Note: the PDK is modified. The flow below ran on IHP SG13G2 with a modified .lib file, in which the cells' delays, pin capacitances and power were randomly rescaled. The results are therefore not those of the original IHP SG13G2. The other PDK files (.lef, .gds, wire RC) are unchanged.

===== src/rtl/mem_pkg.sv =====
// Shared encodings and types for the data-memory access unit.
// Size codes, FSM states and the latched request bundle.
package mem_pkg;

  localparam logic [1:0] SZ_BYTE = 2'b00;
  localparam logic [1:0] SZ_HALF = 2'b01;
  localparam logic [1:0] SZ_WORD = 2'b10;

  typedef enum logic [1:0] {
    ST_IDLE,
    ST_READ,
    ST_WRITE,
    ST_RESP
  } state_e;

  typedef struct packed {
    logic        we;
    logic [1:0]  size;
    logic        sign;
    logic [1:0]  off;
    logic [31:0] wdata;
  } req_t;

  // Size 11 is reserved and always rejected.
  function automatic logic bad_access(
    input logic [1:0] size,
    input logic [1:0] off
  );
    logic bad;
    bad = 1'b0;
    unique case (1'b1)
      size == SZ_BYTE: bad = 1'b0;
      size == SZ_HALF: bad = off[0];
      size == SZ_WORD: bad = |off;
      default:         bad = 1'b1;
    endcase
    return bad;
  endfunction

endpackage


===== src/rtl/mem_lane_align.sv =====
// Byte-lane steering: load extract/extend and sub-word store merge.
// Purely combinational, little-endian lanes.
module mem_lane_align
  import mem_pkg::*;
(
  input  logic [1:0]  off,
  input  logic [1:0]  size,
  input  logic        sign,
  input  logic [31:0] wdata,
  input  logic [31:0] rdata,
  output logic [31:0] ld_data,
  output logic [31:0] st_data
);

  logic [31:0] b_shift;
  logic [31:0] h_shift;
  logic [31:0] b_mask;
  logic [31:0] h_mask;
  logic [7:0]  b_val;
  logic [15:0] h_val;

  always_comb begin
    b_shift = rdata >> {off, 3'b000};
    h_shift = rdata >> {off[1], 4'b0000};
    b_val   = b_shift[7:0];
    h_val   = h_shift[15:0];
    b_mask  = 32'h0000_00FF << {off, 3'b000};
    h_mask  = 32'h0000_FFFF << {off[1], 4'b0000};

    ld_data = rdata;
    st_data = wdata;
    unique case (1'b1)
      size == SZ_BYTE: begin
        ld_data = {{24{sign & b_val[7]}}, b_val};
        st_data = (rdata & ~b_mask)
                | ({4{wdata[7:0]}} & b_mask);
      end
      size == SZ_HALF: begin
        ld_data = {{16{sign & h_val[15]}}, h_val};
        st_data = (rdata & ~h_mask)
                | ({2{wdata[15:0]}} & h_mask);
      end
      default: begin
        ld_data = rdata;
        st_data = wdata;
      end
    endcase
  end

endmodule


===== src/rtl/data_mem_ctrl.sv =====
// Multi-cycle load/store unit driving a single-port word RAM.
// Sub-word stores are done as read-modify-write.
module data_mem_ctrl
  import mem_pkg::*;
#(
  parameter int ADDR_W = 10,
  parameter int RD_LAT = 1
) (
  input  logic              clk,
  input  logic              rst,
  input  logic              req_valid,
  input  logic              req_we,
  input  logic [1:0]        req_size,
  input  logic              req_sign,
  input  logic [31:0]       req_addr,
  input  logic [31:0]       req_wdata,
  output logic              req_ready,
  output logic              rsp_valid,
  output logic [31:0]       rsp_rdata,
  output logic              rsp_err,
  output logic [ADDR_W-1:0] ram_addr,
  output logic [31:0]       ram_wdata,
  output logic              ram_wren,
  input  logic [31:0]       ram_rdata
);

  localparam int CNT_W = $clog2(RD_LAT + 1);
  localparam logic [CNT_W-1:0] LAT_END = CNT_W'(RD_LAT);

  state_e            state_q, state_d;
  req_t              req_q, req_d;
  logic [CNT_W-1:0]  cnt_q, cnt_d;
  logic              req_ready_q, req_ready_d;
  logic              rsp_valid_q, rsp_valid_d;
  logic [31:0]       rsp_rdata_q, rsp_rdata_d;
  logic              rsp_err_q, rsp_err_d;
  logic [ADDR_W-1:0] ram_addr_q, ram_addr_d;
  logic [31:0]       ram_wdata_q, ram_wdata_d;
  logic              ram_wren_q, ram_wren_d;

  logic        accept;
  logic [31:0] ld_data;
  logic [31:0] st_data;
  logic        addr_hi_unused;

  assign addr_hi_unused = ^req_addr[31:ADDR_W+2];
  assign accept = req_valid & req_ready_q;

  mem_lane_align u_align (
    .off     (req_q.off),
    .size    (req_q.size),
    .sign    (req_q.sign),
    .wdata   (req_q.wdata),
    .rdata   (ram_rdata),
    .ld_data (ld_data),
    .st_data (st_data)
  );

  always_comb begin
    state_d     = state_q;
    req_d       = req_q;
    cnt_d       = cnt_q;
    req_ready_d = req_ready_q;
    rsp_valid_d = 1'b0;
    rsp_rdata_d = rsp_rdata_q;
    rsp_err_d   = rsp_err_q;
    ram_addr_d  = ram_addr_q;
    ram_wdata_d = ram_wdata_q;
    ram_wren_d  = 1'b0;

    unique case (state_q)
      ST_IDLE: begin
        if (accept) begin
          req_d.we    = req_we;
          req_d.size  = req_size;
          req_d.sign  = req_sign;
          req_d.off   = req_addr[1:0];
          req_d.wdata = req_wdata;
          cnt_d       = '0;
          req_ready_d = 1'b0;
          rsp_rdata_d = '0;
          rsp_err_d   = 1'b0;
          if (bad_access(req_size, req_addr[1:0])) begin
            state_d     = ST_RESP;
            rsp_valid_d = 1'b1;
            rsp_err_d   = 1'b1;
          end else if (req_we && req_size == SZ_WORD) begin
            state_d     = ST_WRITE;
            ram_addr_d  = req_addr[ADDR_W+1:2];
            ram_wdata_d = req_wdata;
            ram_wren_d  = 1'b1;
            rsp_valid_d = 1'b1;
          end else begin
            state_d    = ST_READ;
            ram_addr_d = req_addr[ADDR_W+1:2];
          end
        end
      end
      ST_READ: begin
        if (cnt_q == LAT_END) begin
          rsp_valid_d = 1'b1;
          if (req_q.we) begin
            state_d     = ST_WRITE;
            ram_wdata_d = st_data;
            ram_wren_d  = 1'b1;
          end else begin
            state_d     = ST_RESP;
            rsp_rdata_d = ld_data;
          end
        end else begin
          cnt_d = cnt_q + 1'b1;
        end
      end
      ST_WRITE, ST_RESP: begin
        state_d     = ST_IDLE;
        req_ready_d = 1'b1;
        rsp_rdata_d = '0;
        rsp_err_d   = 1'b0;
      end
      default: begin
        state_d     = ST_IDLE;
        req_ready_d = 1'b1;
      end
    endcase
  end

  always_ff @(posedge clk) begin
    if (!rst) begin
      state_q     <= ST_IDLE;
      req_q       <= '0;
      cnt_q       <= '0;
      req_ready_q <= 1'b1;
      rsp_valid_q <= 1'b0;
      rsp_rdata_q <= '0;
      rsp_err_q   <= 1'b0;
      ram_addr_q  <= '0;
      ram_wdata_q <= '0;
      ram_wren_q  <= 1'b0;
    end else begin
      state_q     <= state_d;
      req_q       <= req_d;
      cnt_q       <= cnt_d;
      req_ready_q <= req_ready_d;
      rsp_valid_q <= rsp_valid_d;
      rsp_rdata_q <= rsp_rdata_d;
      rsp_err_q   <= rsp_err_d;
      ram_addr_q  <= ram_addr_d;
      ram_wdata_q <= ram_wdata_d;
      ram_wren_q  <= ram_wren_d;
    end
  end

  assign req_ready = req_ready_q;
  assign rsp_valid = rsp_valid_q;
  assign rsp_rdata = rsp_rdata_q;
  assign rsp_err   = rsp_err_q;
  assign ram_addr  = ram_addr_q;
  assign ram_wdata = ram_wdata_q;
  assign ram_wren  = ram_wren_q;

endmodule


===== config.mk =====
export PLATFORM = ihp-sg13g2
export DESIGN_NAME = data_mem_ctrl
export DESIGN_NICKNAME = d
export VERILOG_FILES = /design/src/rtl/mem_pkg.sv /design/src/rtl/mem_lane_align.sv /design/src/rtl/data_mem_ctrl.sv
export SDC_FILE = /design/constraint.sdc
export NUM_CORES = 1
export LEC_CHECK = 0
export BUFFER_PORTS_ARGS = -buffer_cell sg13g2_buf_2
export CAP_MARGIN = 20
export CORE_MARGIN = 20
export CORE_UTILIZATION = 35
export CTS_CLUSTER_DIAMETER = 50
export DETAILED_ROUTE_END_ITERATION = 7
export LIB_FILES = /design/modified/sg13g2_stdcell_typ_1p20V_25C.lib
export PLACE_DENSITY = 0.55
export SETUP_SLACK_MARGIN = 0.5
export SLEW_MARGIN = 20
export SYNTH_ARGS = -nofsm -noshare
export SYNTH_HDL_FRONTEND = slang
export SYNTH_SLANG_ARGS = --single-unit

===== constraint.sdc =====
create_clock -name clk -period 1.1 [get_ports clk]
set_input_delay 0.055 -clock clk [delete_from_list [all_inputs] [get_ports clk]]
set_output_delay 0.055 -clock clk [all_outputs]
set_load 0.1 [all_outputs]

===== ihp-sg13g2_excerpts/config.mk =====
# Some lines of ihp-sg13g2/config.mk
# The design's config.mk overrides what is set with ?=.
export DONT_USE_CELLS += \
sg13g2_lgcp_1 \
sg13g2_sighold \
sg13g2_slgcp_1 \
sg13g2_dfrbp_2
export IO_PLACER_V ?= Metal2
export IO_PLACER_H ?= Metal3
export MIN_ROUTING_LAYER    ?= Metal2
export MAX_ROUTING_LAYER    ?= Metal5

===== ihp-sg13g2_excerpts/tech.lef =====
# Some lines of ihp-sg13g2/lef/sg13g2_tech.lef
LAYER Metal1
  TYPE ROUTING ;
  DIRECTION HORIZONTAL ;
  PITCH 0.42 ;
  WIDTH 0.16 ;
END Metal1
LAYER Metal2
  TYPE ROUTING ;
  DIRECTION VERTICAL ;
  PITCH 0.48 ;
  WIDTH 0.20 ;
END Metal2
LAYER Metal3
  TYPE ROUTING ;
  DIRECTION HORIZONTAL ;
  PITCH 0.42 ;
  WIDTH 0.20 ;
END Metal3
LAYER Metal4
  TYPE ROUTING ;
  DIRECTION VERTICAL ;
  PITCH 0.48 ;
  WIDTH 0.20 ;
END Metal4
LAYER Metal5
  TYPE ROUTING ;
  DIRECTION HORIZONTAL ;
  PITCH 0.42 ;
  WIDTH 0.20 ;
END Metal5
# Some lines of ihp-sg13g2/lef/sg13g2_stdcell.lef
SITE CoreSite
  CLASS CORE ;
  SIZE 0.48 BY 3.78 ;
END CoreSite

===== ihp-sg13g2_excerpts/setRC.tcl =====
# Some lines of ihp-sg13g2/setRC.tcl
# Resistance in kohm and capacitance in pF, per um of wire. Final timing uses extracted values instead.
set_layer_rc -layer Metal2 -resistance 2.53519E-03 -capacitance 1.69121E-04
set_layer_rc -layer Metal3 -resistance 1.54329E-03 -capacitance 1.82832E-04
set_layer_rc -layer Metal4 -resistance 6.31424E-04 -capacitance 1.66454E-04
set_layer_rc -layer Metal5 -resistance 6.84051E-04 -capacitance 8.57431E-05
set_wire_rc -signal -resistance 2.07259E-03 -capacitance 1.73072E-04
set_wire_rc -clock -resistance 2.48603E-03 -capacitance 1.44812E-04

===== ihp-sg13g2_excerpts/modified/cells.lib =====
/* Modified .lib (not the original IHP SG13G2 values) */
/* An excerpt, not the whole library; the values are the modified ones that the flow read. It holds,
   for a selection of cell families, the type with the most instances after synthesis (run 1). It
   also covers part of the worst setup path after synthesis (run 1). Some of that path's arcs have
   their delay table, with only the index points near the path's slews and loads. Of an arc's
   conditions, only those that set its delay on the path are kept. The other tables are samples, cut
   to their first index points. Everything else is left out. */
/* /design/modified/sg13g2_stdcell_typ_1p20V_25C.lib (modified) */
library (sg13g2_stdcell_typ_1p20V_25C) {
  delay_model : table_lookup;
  capacitive_load_unit (1,pf);
  leakage_power_unit : "1pW";
  time_unit : "1ns";
  voltage_unit : "1V";
  nom_voltage : 1.2;
  power_lut_template (POWER_7x7ds1) {
    variable_1 : input_transition_time;
    variable_2 : total_output_net_capacitance;
  }
  lu_table_template (TIMING_DELAY_7x7ds1) {
    variable_1 : input_net_transition;
    variable_2 : total_output_net_capacitance;
  }
  power_lut_template (passive_POWER_7x1ds1) {
    variable_1 : input_transition_time;
  }
  cell (sg13g2_a21o_1) {
    area : 12.7008;
    pin (X) {
      direction : "output";
      function : "((A1*A2)+B1)";
      timing () {
        related_pin : "B1";
        timing_sense : positive_unate;
        timing_type : combinational;
        when : "(A1 * !A2)";
        cell_rise (TIMING_DELAY_7x7ds1) {
          index_1 ("0.0186, 0.0966");
          index_2 ("0.001, 0.0234");
          values ( \
            "0.0380836, 0.085811", \
            "0.062603, 0.111454" \
          );
        }
      }
    }
    pin (A1) {
      direction : "input";
      capacitance : 0.00209254;
    }
    pin (A2) {
      direction : "input";
      capacitance : 0.00216165;
    }
    pin (B1) {
      direction : "input";
      capacitance : 0.00202636;
    }
  }
  cell (sg13g2_a21oi_1) {
    area : 9.072;
    cell_leakage_power : 81.2787;
    pin (Y) {
      direction : "output";
      function : "!((A1*A2)+B1)";
      internal_power () {
        related_pin : "B1";
        rise_power (POWER_7x7ds1) {
          index_1 ("0.0186, 0.0966");
          index_2 ("0.001, 0.0234, 0.039");
          values ( \
            "0.00359379, 0.00431083, 0.00424468", \
            "0.00349853, 0.00391202, 0.00398898" \
          );
        }
      }
    }
    pin (A1) {
      direction : "input";
      capacitance : 0.00232072;
    }
    pin (A2) {
      direction : "input";
      capacitance : 0.00234811;
    }
    pin (B1) {
      direction : "input";
      capacitance : 0.00221628;
    }
  }
  cell (sg13g2_and2_1) {
    area : 9.072;
    cell_leakage_power : 119.721;
    pin (X) {
      direction : "output";
      function : "(A*B)";
      timing () {
        related_pin : "A";
        timing_sense : positive_unate;
        timing_type : combinational;
        cell_rise (TIMING_DELAY_7x7ds1) {
          index_1 ("0.0186, 0.0966");
          index_2 ("0.001, 0.0234");
          values ( \
            "0.0603307, 0.122925", \
            "0.0896234, 0.153103" \
          );
        }
      }
    }
    pin (A) {
      direction : "input";
      capacitance : 0.00231373;
    }
    pin (B) {
      direction : "input";
      capacitance : 0.00230787;
    }
  }
  cell (sg13g2_buf_1) {
    area : 7.2576;
    cell_leakage_power : 77.2219;
    pin (X) {
      direction : "output";
      function : "A";
    }
    pin (A) {
      direction : "input";
      capacitance : 0.00176544;
    }
  }
  cell (sg13g2_buf_4) {
    area : 14.5152;
    pin (X) {
      direction : "output";
      function : "A";
      timing () {
        related_pin : "A";
        timing_sense : positive_unate;
        timing_type : combinational;
        cell_fall (TIMING_DELAY_7x7ds1) {
          index_1 ("0.0186, 0.0966");
          index_2 ("0.001, 0.0936");
          values ( \
            "0.0611957, 0.124113", \
            "0.0978482, 0.161754" \
          );
        }
      }
    }
    pin (A) {
      direction : "input";
      capacitance : 0.00288768;
    }
  }
  cell (sg13g2_dfrbpq_1) {
    area : 48.9888;
    cell_leakage_power : 326.73;
    pin (Q) {
      direction : "output";
      function : "IQ";
      timing () {
        related_pin : "CLK";
        timing_sense : non_unate;
        timing_type : rising_edge;
        cell_rise (TIMING_DELAY_7x7ds1) {
          index_1 ("0.0186, 0.0966");
          index_2 ("0.0648, 0.108, 0.18");
          values ( \
            "0.286231, 0.387841, 0.557142", \
            "0.318449, 0.420127, 0.589535" \
          );
        }
      }
    }
    pin (CLK) {
      direction : "input";
      capacitance : 0.00249271;
      internal_power () {
        rise_power (passive_POWER_7x1ds1) {
          index_1 ("0.0186, 0.0966, 0.174");
          values ( \
            "0.0167911, 0.016204, 0.0162441" \
          );
        }
      }
    }
    pin (D) {
      direction : "input";
      capacitance : 0.00127766;
    }
    pin (RESET_B) {
      direction : "input";
      capacitance : 0.00457799;
    }
    ff (IQ,IQN) {
      clear : "RESET_B'";
      clocked_on : "CLK";
      next_state : "D";
    }
  }
  cell (sg13g2_inv_1) {
    area : 5.4432;
    cell_leakage_power : 49.7725;
    pin (Y) {
      direction : "output";
      function : "!(A)";
      timing () {
        related_pin : "A";
        timing_sense : negative_unate;
        timing_type : combinational;
        cell_rise (TIMING_DELAY_7x7ds1) {
          index_1 ("0.0186, 0.0966");
          index_2 ("0.001, 0.0234, 0.039");
          values ( \
            "0.0191252, 0.0789541, 0.119167", \
            "0.0370451, 0.118462, 0.160278" \
          );
        }
      }
    }
    pin (A) {
      direction : "input";
      capacitance : 0.00217926;
    }
  }
  cell (sg13g2_mux2_1) {
    area : 18.144;
    cell_leakage_power : 211.852;
    pin (X) {
      direction : "output";
      function : "(!S*A0)+(S*A1)";
      timing () {
        related_pin : "A0";
        timing_sense : positive_unate;
        timing_type : combinational;
        cell_rise (TIMING_DELAY_7x7ds1) {
          index_1 ("0.0186, 0.0966");
          index_2 ("0.001, 0.0234");
          values ( \
            "0.0466575, 0.0883638", \
            "0.0676308, 0.109534" \
          );
        }
      }
    }
    pin (A0) {
      direction : "input";
      capacitance : 0.002002;
    }
    pin (A1) {
      direction : "input";
      capacitance : 0.00207692;
    }
    pin (S) {
      direction : "input";
      capacitance : 0.00363622;
    }
  }
  cell (sg13g2_nand2_1) {
    area : 7.2576;
    cell_leakage_power : 64.9965;
    pin (Y) {
      direction : "output";
      function : "!(A*B)";
    }
    pin (A) {
      direction : "input";
      capacitance : 0.00193357;
    }
    pin (B) {
      direction : "input";
      capacitance : 0.00199534;
    }
  }
  cell (sg13g2_nand3b_1) {
    area : 12.7008;
    pin (Y) {
      direction : "output";
      function : "!(!A_N*B*C)";
      timing () {
        related_pin : "C";
        timing_sense : negative_unate;
        timing_type : combinational;
        cell_fall (TIMING_DELAY_7x7ds1) {
          index_1 ("0.174, 0.3294, 0.6408");
          index_2 ("0.001, 0.0234");
          values ( \
            "0.100911, 0.250498", \
            "0.123999, 0.294896", \
            "0.154488, 0.368728" \
          );
        }
      }
    }
    pin (A_N) {
      direction : "input";
      capacitance : 0.00148912;
    }
    pin (B) {
      direction : "input";
      capacitance : 0.00199197;
    }
    pin (C) {
      direction : "input";
      capacitance : 0.00200319;
    }
  }
  cell (sg13g2_nor2_1) {
    area : 7.2576;
    cell_leakage_power : 55.5587;
    pin (Y) {
      direction : "output";
      function : "!(A+B)";
    }
    pin (A) {
      direction : "input";
      capacitance : 0.0026758;
    }
    pin (B) {
      direction : "input";
      capacitance : 0.00256877;
    }
  }
  cell (sg13g2_nor4_2) {
    area : 21.7728;
    pin (Y) {
      direction : "output";
      function : "!(A+B+C+D)";
      timing () {
        related_pin : "B";
        timing_sense : negative_unate;
        timing_type : combinational;
        cell_rise (TIMING_DELAY_7x7ds1) {
          index_1 ("0.0186, 0.0966");
          index_2 ("0.001, 0.0468");
          values ( \
            "0.0744814, 0.266846", \
            "0.0922404, 0.285536" \
          );
        }
      }
    }
    pin (A) {
      direction : "input";
      capacitance : 0.00506781;
    }
    pin (B) {
      direction : "input";
      capacitance : 0.0050311;
    }
    pin (C) {
      direction : "input";
      capacitance : 0.00499141;
    }
    pin (D) {
      direction : "input";
      capacitance : 0.00486989;
    }
  }
  cell (sg13g2_o21ai_1) {
    area : 9.072;
    cell_leakage_power : 72.1848;
    pin (Y) {
      direction : "output";
      function : "!((A1+A2)*B1)";
      timing () {
        related_pin : "A2";
        timing_sense : negative_unate;
        timing_type : combinational;
        cell_fall (TIMING_DELAY_7x7ds1) {
          index_1 ("0.0186, 0.0966");
          index_2 ("0.001, 0.0234, 0.039");
          values ( \
            "0.026346, 0.0895609, 0.132566", \
            "0.041919, 0.113056, 0.156617" \
          );
        }
      }
      internal_power () {
        related_pin : "B1";
        rise_power (POWER_7x7ds1) {
          index_1 ("0.0186, 0.0966, 0.174");
          index_2 ("0.001, 0.0234");
          values ( \
            "0.0021922, 0.00285698", \
            "0.00199367, 0.00255146", \
            "0.00218561, 0.00236421" \
          );
        }
      }
    }
    pin (A1) {
      direction : "input";
      capacitance : 0.00262981;
    }
    pin (A2) {
      direction : "input";
      capacitance : 0.00260567;
    }
    pin (B1) {
      direction : "input";
      capacitance : 0.00250351;
    }
  }
  cell (sg13g2_or2_1) {
    area : 9.072;
    cell_leakage_power : 66.6391;
    pin (X) {
      direction : "output";
      function : "(A+B)";
      timing () {
        related_pin : "A";
        timing_sense : positive_unate;
        timing_type : combinational;
        cell_rise (TIMING_DELAY_7x7ds1) {
          index_1 ("0.0186, 0.0966, 0.174");
          index_2 ("0.001, 0.0234");
          values ( \
            "0.043966, 0.095426", \
            "0.0729537, 0.124822", \
            "0.0916477, 0.144194" \
          );
        }
      }
    }
    pin (A) {
      direction : "input";
      capacitance : 0.00182687;
    }
    pin (B) {
      direction : "input";
      capacitance : 0.00169987;
    }
  }
  cell (sg13g2_tiehi) {
    area : 7.2576;
    cell_leakage_power : 47.6142;
    pin (L_HI) {
      direction : "output";
      function : "1";
    }
  }
}

# results with the modified .lib
# == After elaboration in Yosys (flattened, before gate mapping) ==
# Cells that the tools add are included.
# Widths: inputs -> output; s select.
# totals
inputBits,103
reg_bits,119
out_inout_bits,78
wordCells,96
# classes
n_reduce_logical,15
n_addsub,1
shifts,4
n_mux,38
eq_ne,12
bitwise_logic,12
# op_table
op,count
$mux 32,8
$pmux 32 s2,3
$and 32x32->32,4
$pmux 32 s3,1
$not 32->32,2
$or 32x32->32,2
$shl 16x5->32 const A,1
$shl 8x5->32 const A,1
$shr 32x5->16,1
$shr 32x5->8,1
$mux 1,15
$ne 2x2->1 const B,6
$pmux 1 s2,5
$mux 2,4
$reduce_and 2->1,4
$eq 2x1->1 const B,3
$eq 2x2->1 const B,3
$logic_not 2->1,3
$pmux 2 s3,1
$reduce_and 3->1,2
$reduce_and 6->1,1
$reduce_bool 2->1,2
$reduce_or 2->1,2
$and 1x1->1,3
4 further kinds,4

# == Logic depth before layout (Yosys ltp) ==
# Gate-level depths: netlist (run 1).
# depth
word_depth,8
depth_mapped,10

# == Modules after synthesis ==
# A second synthesis (run 1) with hierarchy kept.
# unflattened
cells_unflattened,787
hier_area_um2,12301.0
# modules_own_cells
mod,cells_each,n_inst,area_per_inst_um2
data_mem_ctrl,550,1,9903.6
mem_lane_align,237,1,2397.5

# == Worst setup path after synthesis (run 1) ==
# No wires, ideal clock.
# synth_timing
path_type,register -> register
start,"register req_ready_q, in the netlist req_ready"
end,"register ram_wdata_q[18], in the netlist ram_wdata[18]"
slack_ps,-25
t_required_ps,1001
setup_time_ps,99
synth_period_minus_slack_ps,1125
t_arrival_ps,1026
path_stages_with_launch,9
path_buffers,3
path_cell_list,dfrbpq_1 -> nand3b_1 -> buf_4 -> nor4_2 -> o21ai_1 -> buf_4 -> buf_8 -> a221oi_1 -> a21o_1
# synth_via
elab_chain_len,3
# synth_rtl
element,line_no,source
start: declaration,data_mem_ctrl.sv:33,"logic req_ready_q, req_ready_d;"
start signal: assignment,data_mem_ctrl.sv:143,req_ready_q <= req_ready_d;
$and 1x1->1,data_mem_ctrl.sv:47,assign accept = req_valid & req_ready_q;
$ne 2x2->1 (no source line),--,
$reduce_and 6->1 (no source line),--,
end signal: assignment,data_mem_ctrl.sv:148,ram_wdata_q <= ram_wdata_d;
end: declaration,data_mem_ctrl.sv:38,"logic [31:0] ram_wdata_q, ram_wdata_d;"
# No other way between the ends.
# A chain may end at the register's enable or synchronous reset.

# == Worst setup path after layout (run 1) ==
# layout_timing
start,register state_q[1]
end,register req_q[18] in the netlist's numbering
# layout_via
elab_chain_len,2
# layout_rtl
element,line_no,source
start: declaration,data_mem_ctrl.sv:30,"state_e state_q, state_d;"
start signal: assignment,data_mem_ctrl.sv:140,state_q <= state_d;
$logic_not 2->1,data_mem_ctrl.sv:71,unique case (state_q)
$reduce_and 2->1 (no source line),--,
end signal: assignment,data_mem_ctrl.sv:141,req_q <= req_d;
end: declaration,data_mem_ctrl.sv:31,"req_t req_q, req_d;"
# No other way between the ends.

# == The excerpt's cells in the synthesized netlist (run 1) ==
# synth_cells_by_type
cell,count,total_area_um2
dfrbpq_1,119,5829.7
o21ai_1,114,1034.2
nand2_1,106,769.3
a21oi_1,100,907.2
buf_1,29,210.5
a21o_1,27,342.9
nor2_1,27,196.0
inv_1,18,98.0
mux2_1,16,290.3
buf_4,11,159.7
and2_1,5,45.4
or2_1,2,18.1
nor4_2,1,21.8
nand3b_1,1,12.7
tiehi,1,7.3
other types (15),165,1944.5
all cells,742,11887.4

# == Slew, load and delay along the worst setup path after synthesis (run 1) ==
# No wires, ideal clock.
# synth_path_start
path_type,register -> register
launch_clock_arrival_ns,0.0000
# synth_path_arcs
cell,pins,edge_in_out,in_slew_ns,load_pF,cell_delay_ns,t_out_ns
dfrbpq_1,CLK->Q,rise->rise,0.0000,0.1061,0.3758,0.3758
nand3b_1,C->Y,rise->fall,0.3696,0.0028,0.1418,0.5176
buf_4,A->X,fall->fall,0.0815,0.0130,0.0990,0.6166
nor4_2,B->Y,fall->rise,0.0267,0.0078,0.1049,0.7215
o21ai_1,A2->Y,rise->fall,0.0910,0.0028,0.0464,0.7679
buf_4,A->X,fall->fall,0.0274,0.0192,0.0777,0.8456
buf_8,A->X,fall->fall,0.0293,0.0231,0.0744,0.9200
a221oi_1,C1->Y,fall->rise,0.0241,0.0021,0.0510,0.9711
a21o_1,B1->X,rise->rise,0.0697,0.0013,0.0547,1.0258
# synth_path_end
t_arrival_ns,1.0258
t_required_ns,1.0009
slack_ns,-0.0249

# results with the modified .lib
==> flow_metrics.py, run 1 <==
metrics = {
    "drt": {
        "wl_mm": 38.7,
        "firstDrtPassIters": 4,
        "wl_metal3_mm": 17.4,
        "drt_iter0_drc": 465,
        "drc": 0,
        "metal4_length_mm": 1.31,
        "wirelength_metal2_mm": 20.0,
        "wl_per_cell_um": 29.6,
        "num_vias": 7355,
        "avgViaCountPerCell": 5.64,
        "ant_nets": 0,
    },
    "worst_setup_path": {
        "crit_family": "buffers and inverters",
        "slowest_stage": "dfrbpq_2",
        "cp_data_required_time_ns": 1.33,
        "r2r_start": "state_q[1]",
        "cp_slowest_stage_delay_ns": 0.16,
        "r2r_cells": 9,
        "cp-end-kind": "flip-flop",
        "setup.worst_path.start_class": "flip-flop",
        "cp_max_fo": 6,
        "cp_common_cell": "buf_2",
        "cp.arrival_ns": 1.17,
        "r2r_slack_ns": 0.16,
        "crit_chain": "nand3b_1 > buf_2 > buf_2 > buf_2 > buf_8 > buf_16 > buf_16 > o21ai_1 > a21oi_1",
        "criticalPathCategory": "reg2reg",
        "cp_num_buf_inv": 6,
        "reg2reg_to": "req_q[18]",
    },
    "sta": {
        "tightest_slew_ns": 0.192,
        "setup_tns_ns": 0,
        "post-route-period-util_pct": 85.2,
        "drv_slew": 0,
        "rsz0062_at_grt": "yes",
        "slew_headroom_pct": 92.3,
        "hold_viol": 0,
        "final-setup-viol-count": 0,
        "drv_fanout": 1,
        "skew_ns": 0.0102,
        "max_freq_mhz": 1070,
        "final.min_clock_period_ns": 0.937,
    },
    "clocking": {
        "cts_made_buffers": 49,
        "h-tree-depth": 5,
        "clock-root-buffer": "buf_8",
        "cts_max_path_buffers": 3,
        "cts_tree": "done",
        "clock_latency_ns": 0.33,
        "cts.reportedPaths.clkPinSlew_ns": 0.02,
        "clock_sinks": 119,
    },
    "power_and_ir_drop": {
        "power.share.sequential_pct": 49.3,
        "swShare_pct": 14.0,
        "fin_total_pwr_mw": 19.0,
        "clockPowerShare_pct": 38.3,
        "comb_power_share_pct": 12.3,
        "ir_worst_vdd_mv": 19.7,
        "switching_power_mw": 2.66,
        "power.internal_mw": 16.3,
        "p_per_area_nw_per_um2": 850,
        "p_leak_nw": 744,
    },
    "floorplan": {
        "start_util_pct": 35.6,
        "coreArea_um2": 33400,
        "die_height_um": 224,
        "rows": 48,
        "n_tap_cell": 0,
        "fp.dieArea_um2": 50300,
        "boundaryPins": 181,
        "die_w_um": 224,
    },
    "run": {
        "maxCapViolations": 0,
    },
    "global_routing": {
        "antenna_found_initial": 0,
        "grt_first_pass_wirelength_mm": 55.2,
        "grt-ovfl-total": 0,
        "grt_pass1_vias": 7435,
        "track_usage_pct": 9.77,
        "grt_max_degree": 17,
    },
    "place": {
        "gp_congestion": 0.560,
        "port_buffers": 160,
        "hpwl_mm": 26.4,
        "placed_area_um2": 14300,
    },
    "synthesis": {
        "syn_inst": 742,
        "netlist_area_um2": 11900,
        "yosysTopAreaCell": "dfrbpq_1",
        "syn_area_per_cell_um2": 16.0,
        "ys.flop_type": "dfrbpq_1",
        "ys_warn_count": 1,
        "ys_top_cells_by_count": "119 x dfrbpq_1, 114 x o21ai_1, 106 x nand2_1",
        "ys_top_cells_by_area": "dfrbpq_1 49%, o21ai_1 8.7%, a21oi_1 7.6%",
        "ys_ff_latch": 119,
        "ys_seq_area_share_pct": 49.0,
        "yosys.area.top_type_share_pct": 49.0,
        "ys_types": 30,
        "synth_most_common_cell": "dfrbpq_1",
    },
    "status": {
        "violations": "max-fanout violations",
        "outcome": "finished, violations left",
    },
    "final_layout": {
        "drive_gt1_share_pct": 35.0,
        "area_growth_pct": 87.9,
        "finalCoreUtilization_pct": 67.0,
        "antenna_cells": 0,
        "final_area_um2": 22300,
        "nets": 1400,
    },
    "worst_hold_path": {
        "hold_depth": 4,
        "min-delay-start": "ram_rdata[8]",
        "worstHoldEndpoint": "rsp_rdata[8]",
        "hold_class": "in2reg",
    },
}
[metal layers]
| layer | vias to the layer above | share of wire [%] | GRT usage (%) |
|---|---|---|---|
| Metal5 | - | 0 | 0 |
| Metal4 | 0 | 3.4 | 0.113 |
| Metal3 | 221 | 45 | 15.7 |
| Metal2 | 3396 | 52 | 24.2 |
| Metal1 | 3738 | - | - |
[tightest hold or removal path: cells and delay by family]
kind | cells | cell delay, ns
compound gates | 3 | 0.17
buf+inv | 1 | 0.09
[power by group through the flow]
| stage | sequential [mW] | clock (mW) | combinational, mW |
|---|---|---|---|
| floorplan | 9.49 | 0 | 0.829 |
| global placement | 9.38 | 0 | 1.38 |
| detailed placement | 9.38 | 0 | 1.38 |
| CTS | 9.36 | 7.30 | 2.10 |
| global route | 9.38 | 7.58 | 2.49 |
| finish | 9.37 | 7.28 | 2.34 |
[per-stage QoR]
step | hold WS (ns) | std cells | setup WS (ns)
floorplan | 0.137 | 860 | 0.151
global placement | 0.199 | 1056 | 0.105
detailed placement | 0.201 | 1056 | 0.0846
CTS | 0.00217 | 1254 | 0.138
global route | 0.00492 | 1304 | 0.0777
finish | 0.0228 | 1304 | 0.163
[state kept, by name, indices dropped and copies added (netlist names), 2 cells and up]
signal     flops
req_q         38
state_q        2
ram_addr      10
ram_wdata     32
rsp_rdata     32
[kinds of logic after synthesis]
family | count (synthesis) | synth area share (%)
AND/OR/NAND/NOR | 211 | 14.5
multiplexers | 16 | 2.44
buffers and inverters | 91 | 7.45
other | 1 | 0.0611
flip-flops | 119 | 49.0
AO/OA/AOI/OAI | 304 | 26.5
[worst max path at each step]
stage	from	cells past startpoint	end	slack, ns
CTS	req_q[32]	5	ram_wdata[22]	0.14
finish	state_q[1]	9	req_q[18]	0.16
global placement	state_q[1]	6	req_q[16]	0.11
detailed placement	state_q[1]	6	req_q[5]	0.08
floorplan	req_ready	8	ram_wdata[18]	0.15
global route	state_q[1]	9	req_q[16]	0.08
[layout by cell type, fill, tap and decap left out, drive strengths merged]
master         n
a21o          27
a21oi        101
a221oi        48
a22oi         14
and2           5
and3           2
buf          438
dfrbpq       119
dlygate4sd3   78
inv           19
mux2          16
nand2        106
nand2b        21
nand3          8
nand3b         1
nand4          5
nor2          29
nor2b         26
nor3           4
nor4           1
o21ai        114
or2            2
or3            1
tiehi        119
[layout make-up]
class / instances / area (um2)
fillers: 1542 / 11000
tie cells: 119 / 864
clock buffers: 58 / 1630
repair buffers: 458 / 8310
inverters: 19 / 132
multi-input cells: 531 / 5420
flip-flops and latches: 119 / 5970
[timing repair]
action	4_1_cts	5_1_grt
resized for setup	409	109
hold buffers	78	0
setup buffers	62	50
pin swaps	43	29
endpoints found under the hold margin	113	0
setup endpoints to repair	197	197
Power figures use the tool's default switching activity.
==> inputs of run 2 (changes only) <==
--- a/config.mk
+++ b/config.mk
@@ -9,6 +9,7 @@
 export CAP_MARGIN = 20
 export CORE_MARGIN = 20
 export CORE_UTILIZATION = 35
+export CTS_BUF_LIST = sg13g2_buf_8
 export CTS_CLUSTER_DIAMETER = 50
 export DETAILED_ROUTE_END_ITERATION = 7
 export LIB_FILES = /design/modified/sg13g2_stdcell_typ_1p20V_25C.lib
==> constraint.sdc (replaced) <==
create_clock -name clk -period 1.1 [get_ports clk]
set_input_delay 0.055 -clock clk [delete_from_list [all_inputs] [get_ports clk]]
set_output_delay 0.055 -clock clk [all_outputs]
set_load 0.02 [all_outputs]
# results with the modified .lib
==> flow_metrics.py, run 2 (synthesis gave the netlist of run 1 again) <==
metrics = {
    "floorplan": {
        "coreArea_um2": 33400,
        "fp.dieArea_um2": 50300,
        "die_height_um": 224,
        "start_util_pct": 35.6,
        "die_w_um": 224,
        "boundaryPins": 181,
        "n_tap_cell": 0,
        "rows": 48,
    },
    "global_routing": {
        "track_usage_pct": 9.28,
        "grt-ovfl-total": 0,
        "grt_max_degree": 17,
        "antenna_found_initial": 0,
        "grt_pass1_vias": 7403,
        "grt_first_pass_wirelength_mm": 52.9,
    },
    "worst_setup_path": {
        "cp_data_required_time_ns": 1.28,
        "cp-end-kind": "flip-flop",
        "cp.arrival_ns": 1.10,
        "criticalPathCategory": "reg2reg",
        "cp_max_fo": 8,
        "setup.worst_path.start_class": "flip-flop",
    },
    "final_layout": {
        "finalNonFillerCells": 1265,
        "final_common_cell": "buf_8",
        "regMostFlops": "req_q",
        "mostFrequentLayoutCells": "181 x buf_8, 119 x tiehi, 114 x o21ai_1",
        "antenna_cells": 0,
        "drive_gt1_share_pct": 38.8,
        "final_area_um2": 20200,
        "fillers": 1758,
        "nets": 1361,
        "area_growth_pct": 69.8,
        "largest_reg_flops": 38,
    },
    "drt": {
        "wl_mm": 35.8,
        "wirelength_metal2_mm": 17.6,
        "metal4_length_mm": 1.12,
        "wl_metal3_mm": 17.0,
        "drc": 0,
        "avgViaCountPerCell": 5.57,
        "wl_per_cell_um": 28.3,
        "ant_nets": 0,
        "firstDrtPassIters": 4,
        "num_vias": 7047,
        "drt_iter0_drc": 299,
    },
    "place": {
        "post-place-ws_ns": 0.0526,
        "placed_area_um2": 14300,
        "dp.cells": 1055,
        "gp_congestion": 0.569,
        "port_buffers": 160,
        "hpwl_mm": 26.4,
    },
    "sta": {
        "final.min_clock_period_ns": 0.919,
        "drv_fanout": 1,
        "skew_ns": 0.00557,
        "rsz0062_at_grt": "yes",
        "max_freq_mhz": 1090,
        "final-setup-viol-count": 0,
        "worst_slack_ns": 0.181,
        "setup_tns_ns": 0,
        "drv_slew": 0,
        "slew_headroom_pct": 92.8,
        "tightest_slew_ns": 0.180,
        "hold_viol": 0,
        "post-route-period-util_pct": 83.6,
    },
    "clocking": {
        "cts_made_buffers": 49,
        "h-tree-depth": 5,
        "clock_sinks": 119,
        "clock_latency_ns": 0.28,
        "cts.reportedPaths.clkPinSlew_ns": 0.02,
        "cts_max_path_buffers": 3,
        "cts_tree": "done",
        "clock-root-buffer": "buf_8",
    },
    "power_and_ir_drop": {
        "power.internal_mw": 14.7,
        "power.share.sequential_pct": 55.1,
        "p_leak_nw": 794,
        "comb_power_share_pct": 12.6,
        "swShare_pct": 13.7,
        "switching_power_mw": 2.33,
        "p_per_area_nw_per_um2": 841,
        "ir_worst_vdd_mv": 17.8,
        "clockPowerShare_pct": 32.3,
    },
    "run": {
        "maxCapViolations": 0,
    },
    "status": {
        "outcome": "finished, violations left",
        "violations": "max-fanout violations",
    },
    "worst_hold_path": {
        "hold_class": "in2reg",
    },
}
run 2: changes by cell type in the layout (fill, tap and decap cells not counted), sizes merged:
cell	delta
dlygate4sd3	-13
buf	-35
inv	+9
run 2: layout make-up:
cell class / instances / area [um2] / share of cell area, %
Clock buffer: 49 / 1160 / 5.72
Clock inverter: 9 / 49.0 / 0.243
Inverter: 19 / 118 / 0.584
Multi-Input combinational cell: 531 / 5600 / 27.7
Sequential cell: 119 / 5970 / 29.6
Tie cell: 119 / 864 / 4.28
Timing Repair Buffer: 419 / 6430 / 31.9
run 2: final timing paths:
path	slack (ns)	endpoint	from	cells past startpoint
setup / recovery	0.18	ram_wdata[23]	state_q[1]	8
hold / removal	0.02	rsp_err	req_valid	4
setup reg to reg	0.18	ram_wdata[23]	state_q[1]	8
hold reg to reg	0.23	req_q[19]	req_q[19]	2
run 2: routing by layer:
metal | global-route usage (%) | share of wire (%)
Metal2 | 21.1 | 49
Metal3 | 16.2 | 48
Metal4 | 0.304 | 3.1
Metal5 | 0 | 0.053
run 2: critical path, stage by stage (launching register included):
cell      delay [ns]
dfrbpq_2        0.15
nand3b_1        0.09
buf_2           0.09
nor4_2          0.07
o21ai_1         0.06
buf_8           0.09
buf_16          0.08
a221oi_1        0.11
a21o_1          0.08
run 2: timing repair:
| item | in CTS | in global routing |
|---|---|---|
| resized for setup | 312 | 118 |
| endpoints found under the hold margin | 98 | 0 |
| setup buffers | 35 | 52 |
| endpoints found under the setup margin | 168 | 197 |
| pin swaps | 64 | 31 |
| hold buffers | 65 | 0 |
run 2: power groups by stage:
stage | logic, mW | registers, mW | clock network [mW]
6_report | 2.14 | 9.36 | 5.49
5_1_grt | 2.29 | 9.37 | 5.77
4_1_cts | 2.00 | 9.33 | 5.53
3_5_place_dp | 1.24 | 9.38 | 0
3_3_place_gp | 1.24 | 9.38 | 0
2_1_floorplan | 0.858 | 9.36 | 0
run 2: stage by stage:
stage | utilization [%] | power [mW] | hold WS [ns]
floorplan | - | 10.2 | 0.137
global placement | 42.7 | 10.6 | 0.199
detailed placement | 42.7 | 10.6 | 0.199
CTS | 57.1 | 16.9 | 0.0000336
global route | 60.5 | 17.4 | 0.00455
finish | 60.5 | 17.0 | 0.0213
==> inputs of run 3 (changes only) <==
--- a/config.mk
+++ b/config.mk
@@ -13,7 +13,7 @@
 export CTS_CLUSTER_DIAMETER = 50
 export DETAILED_ROUTE_END_ITERATION = 7
 export LIB_FILES = /design/modified/sg13g2_stdcell_typ_1p20V_25C.lib
-export PLACE_DENSITY = 0.55
+export PLACE_DENSITY = 0.58
 export SETUP_SLACK_MARGIN = 0.5
 export SLEW_MARGIN = 20
 export SYNTH_ARGS = -nofsm -noshare
==> constraint.sdc (replaced) <==
create_clock -name clk -period 0.8 [get_ports clk]
set_input_delay 0.04 -clock clk [delete_from_list [all_inputs] [get_ports clk]]
set_output_delay 0.04 -clock clk [all_outputs]
set_load 0.02 [all_outputs]
# results with the modified .lib
==> flow_metrics.py, run 3 (synthesis gave the netlist of run 1 again) <==
metrics = {
    "status": {
        "outcome": "finished, violations left",
        "violations": "negative hold slack, max-fanout violations, negative setup slack",
    },
    "clocking": {
        "h-tree-depth": 5,
        "clock_latency_ns": 0.28,
        "clock_sinks": 119,
        "cts.reportedPaths.clkPinSlew_ns": 0.02,
        "cts_max_path_buffers": 3,
        "cts_tree": "done",
        "cts_made_buffers": 49,
        "clock-root-buffer": "buf_8",
    },
    "worst_setup_path": {
        "crit_family": "compound AO/OA/AOI/OAI gates",
        "reg2reg_to": "ram_wdata[18]",
        "crit_chain": "nand3b_1 > nor4_2 > o21ai_1 > buf_8 > buf_16 > a221oi_1 > a21o_1",
        "r2r_cells": 7,
        "cp_num_buf_inv": 2,
        "criticalPathCategory": "reg2reg",
        "cp_max_fo": 6,
        "setup.worst_path.start_class": "flip-flop",
        "cp_slowest_stage_delay_ns": 0.15,
        "cp.arrival_ns": 1.08,
        "slowest_stage": "dfrbpq_1",
        "cp-end-kind": "flip-flop",
        "r2r_slack_ns": -0.10,
        "cp_data_required_time_ns": 0.98,
        "r2r_start": "state_q[1]",
    },
    "place": {
        "port_buffers": 160,
        "hpwl_mm": 27.3,
        "placed_area_um2": 14800,
        "dp.cells": 1119,
        "post-place-ws_ns": -0.156,
        "gp_congestion": 0.565,
    },
    "sta": {
        "rsz0062_at_grt": "yes",
        "final-setup-viol-count": 113,
        "timing.hold.ws_ns": -0.0907,
        "final.min_clock_period_ns": 0.900,
        "max_freq_mhz": 1110,
        "hold_viol": 85,
        "post-route-period-util_pct": 113,
        "skew_ns": 0.00690,
        "slew_headroom_pct": 92.0,
        "tightest_slew_ns": 0.200,
        "drv_slew": 0,
        "setup_tns_ns": -7.35,
        "drv_fanout": 1,
        "worst_slack_ns": -0.100,
    },
    "floorplan": {
        "rows": 48,
        "fp.dieArea_um2": 50300,
        "coreArea_um2": 33400,
        "start_util_pct": 35.6,
        "boundaryPins": 181,
        "die_w_um": 224,
        "n_tap_cell": 0,
        "die_height_um": 224,
    },
    "final_layout": {
        "final_area_um2": 19600,
        "finalNonFillerCells": 1251,
        "finalCoreUtilization_pct": 58.8,
        "mostFrequentLayoutCells": "167 x buf_8, 146 x buf_1, 119 x tiehi",
        "drive_gt1_share_pct": 39.8,
        "largest_reg_flops": 38,
        "antenna_cells": 0,
        "nets": 1347,
        "regMostFlops": "req_q",
        "area_growth_pct": 65.0,
        "final_common_cell": "buf_8",
    },
    "drt": {
        "avgViaCountPerCell": 5.60,
        "firstDrtPassIters": 4,
        "drc": 0,
        "drt_iter0_drc": 297,
        "wl_per_cell_um": 28.5,
        "wl_mm": 35.7,
        "num_vias": 7003,
        "ant_nets": 0,
    },
    "worst_hold_path": {
        "hold_depth": 3,
        "hold_class": "in2reg",
        "worstHoldEndpoint": "ram_addr[7]",
        "min-delay-start": "req_addr[9]",
    },
    "run": {
        "maxCapViolations": 0,
    },
    "global_routing": {
        "grt_first_pass_wirelength_mm": 53.6,
        "grt_pass1_vias": 7470,
        "antenna_found_initial": 0,
        "grt-ovfl-total": 0,
        "grt_max_degree": 17,
        "track_usage_pct": 9.42,
    },
    "power_and_ir_drop": {
        "p_leak_nw": 816,
        "fin_total_pwr_mw": 23.2,
        "p_per_area_nw_per_um2": 1180,
        "ir_worst_vdd_mv": 18.3,
    },
}
==> run 3: cell types whose count changed in the layout (fill, tap and decap cells not counted), moves of 8 or more <==
| cell | previous run | this run |
|---|---|---|
| buf_1 | 97 | 146 |
| buf_16 | 11 | 19 |
| buf_8 | 181 | 167 |
| dlygate4sd3_1 | 65 | 0 |
| nand2_1 | 61 | 43 |
| nand2_2 | 45 | 63 |
==> run 3: layer usage <==
layer	part of all wire, %	up-vias	wire length [um]	global-route usage (%)
Metal1	-	3639	-	-
Metal2	50	3200	17800	22.2
Metal3	47	164	16900	16.1
Metal4	2.9	0	1020	0.00869
Metal5	0	-	0	0
==> run 3: worst reg2reg max path: cells and delay by family (launching register included) <==
family	cells	stage delay [ns]
AOI/OAI and AO/OA	3	0.24
buffers and inverters	2	0.19
and+or+nand+nor	2	0.23
DFF	1	0.15
==> run 3: worst max path at each step <==
stage                     from            end  slack [ns]  depth (start not counted)
floorplan           state_q[1]  ram_wdata[18]       -0.05                          9
global placement    state_q[1]      req_q[15]       -0.13                          7
detailed placement  state_q[1]      req_q[35]       -0.16                          7
CTS                 state_q[1]  rsp_rdata[21]       -0.09                          7
global route        state_q[1]  ram_wdata[30]       -0.16                          9
finish              state_q[1]  ram_wdata[18]       -0.10                          7
==> run 3: timing repair <==
| item | in CTS | in global routing |
|---|---|---|
| pin swaps | 48 | 40 |
| gates resized for setup | 336 | 78 |
| cloned | 0 | 0 |
| endpoints found under the setup margin | 197 | 197 |
| endpoints found under the hold margin | 101 | 98 |
| setup buffers | 48 | 26 |
==> run 3: layout make-up <==
class | count | area, um2
Clock inverter | 9 | 49.0
Inverter | 19 | 116
Fill cell | 1794 | 13700
Multi-Input combinational cell | 531 | 5620
Sequential cell | 119 | 5970
Tie cell | 119 | 864
Timing Repair Buffer | 405 | 5840
Clock buffer | 49 | 1160
==> run 3: where the power goes <==
| part | switching [mW] | internal (mW) |
|---|---|---|
| clock network | 1.94 | 5.60 |
| logic | 1.16 | 1.67 |
| registers | 0.117 | 12.7 |
| total | 3.22 | 20.0 |
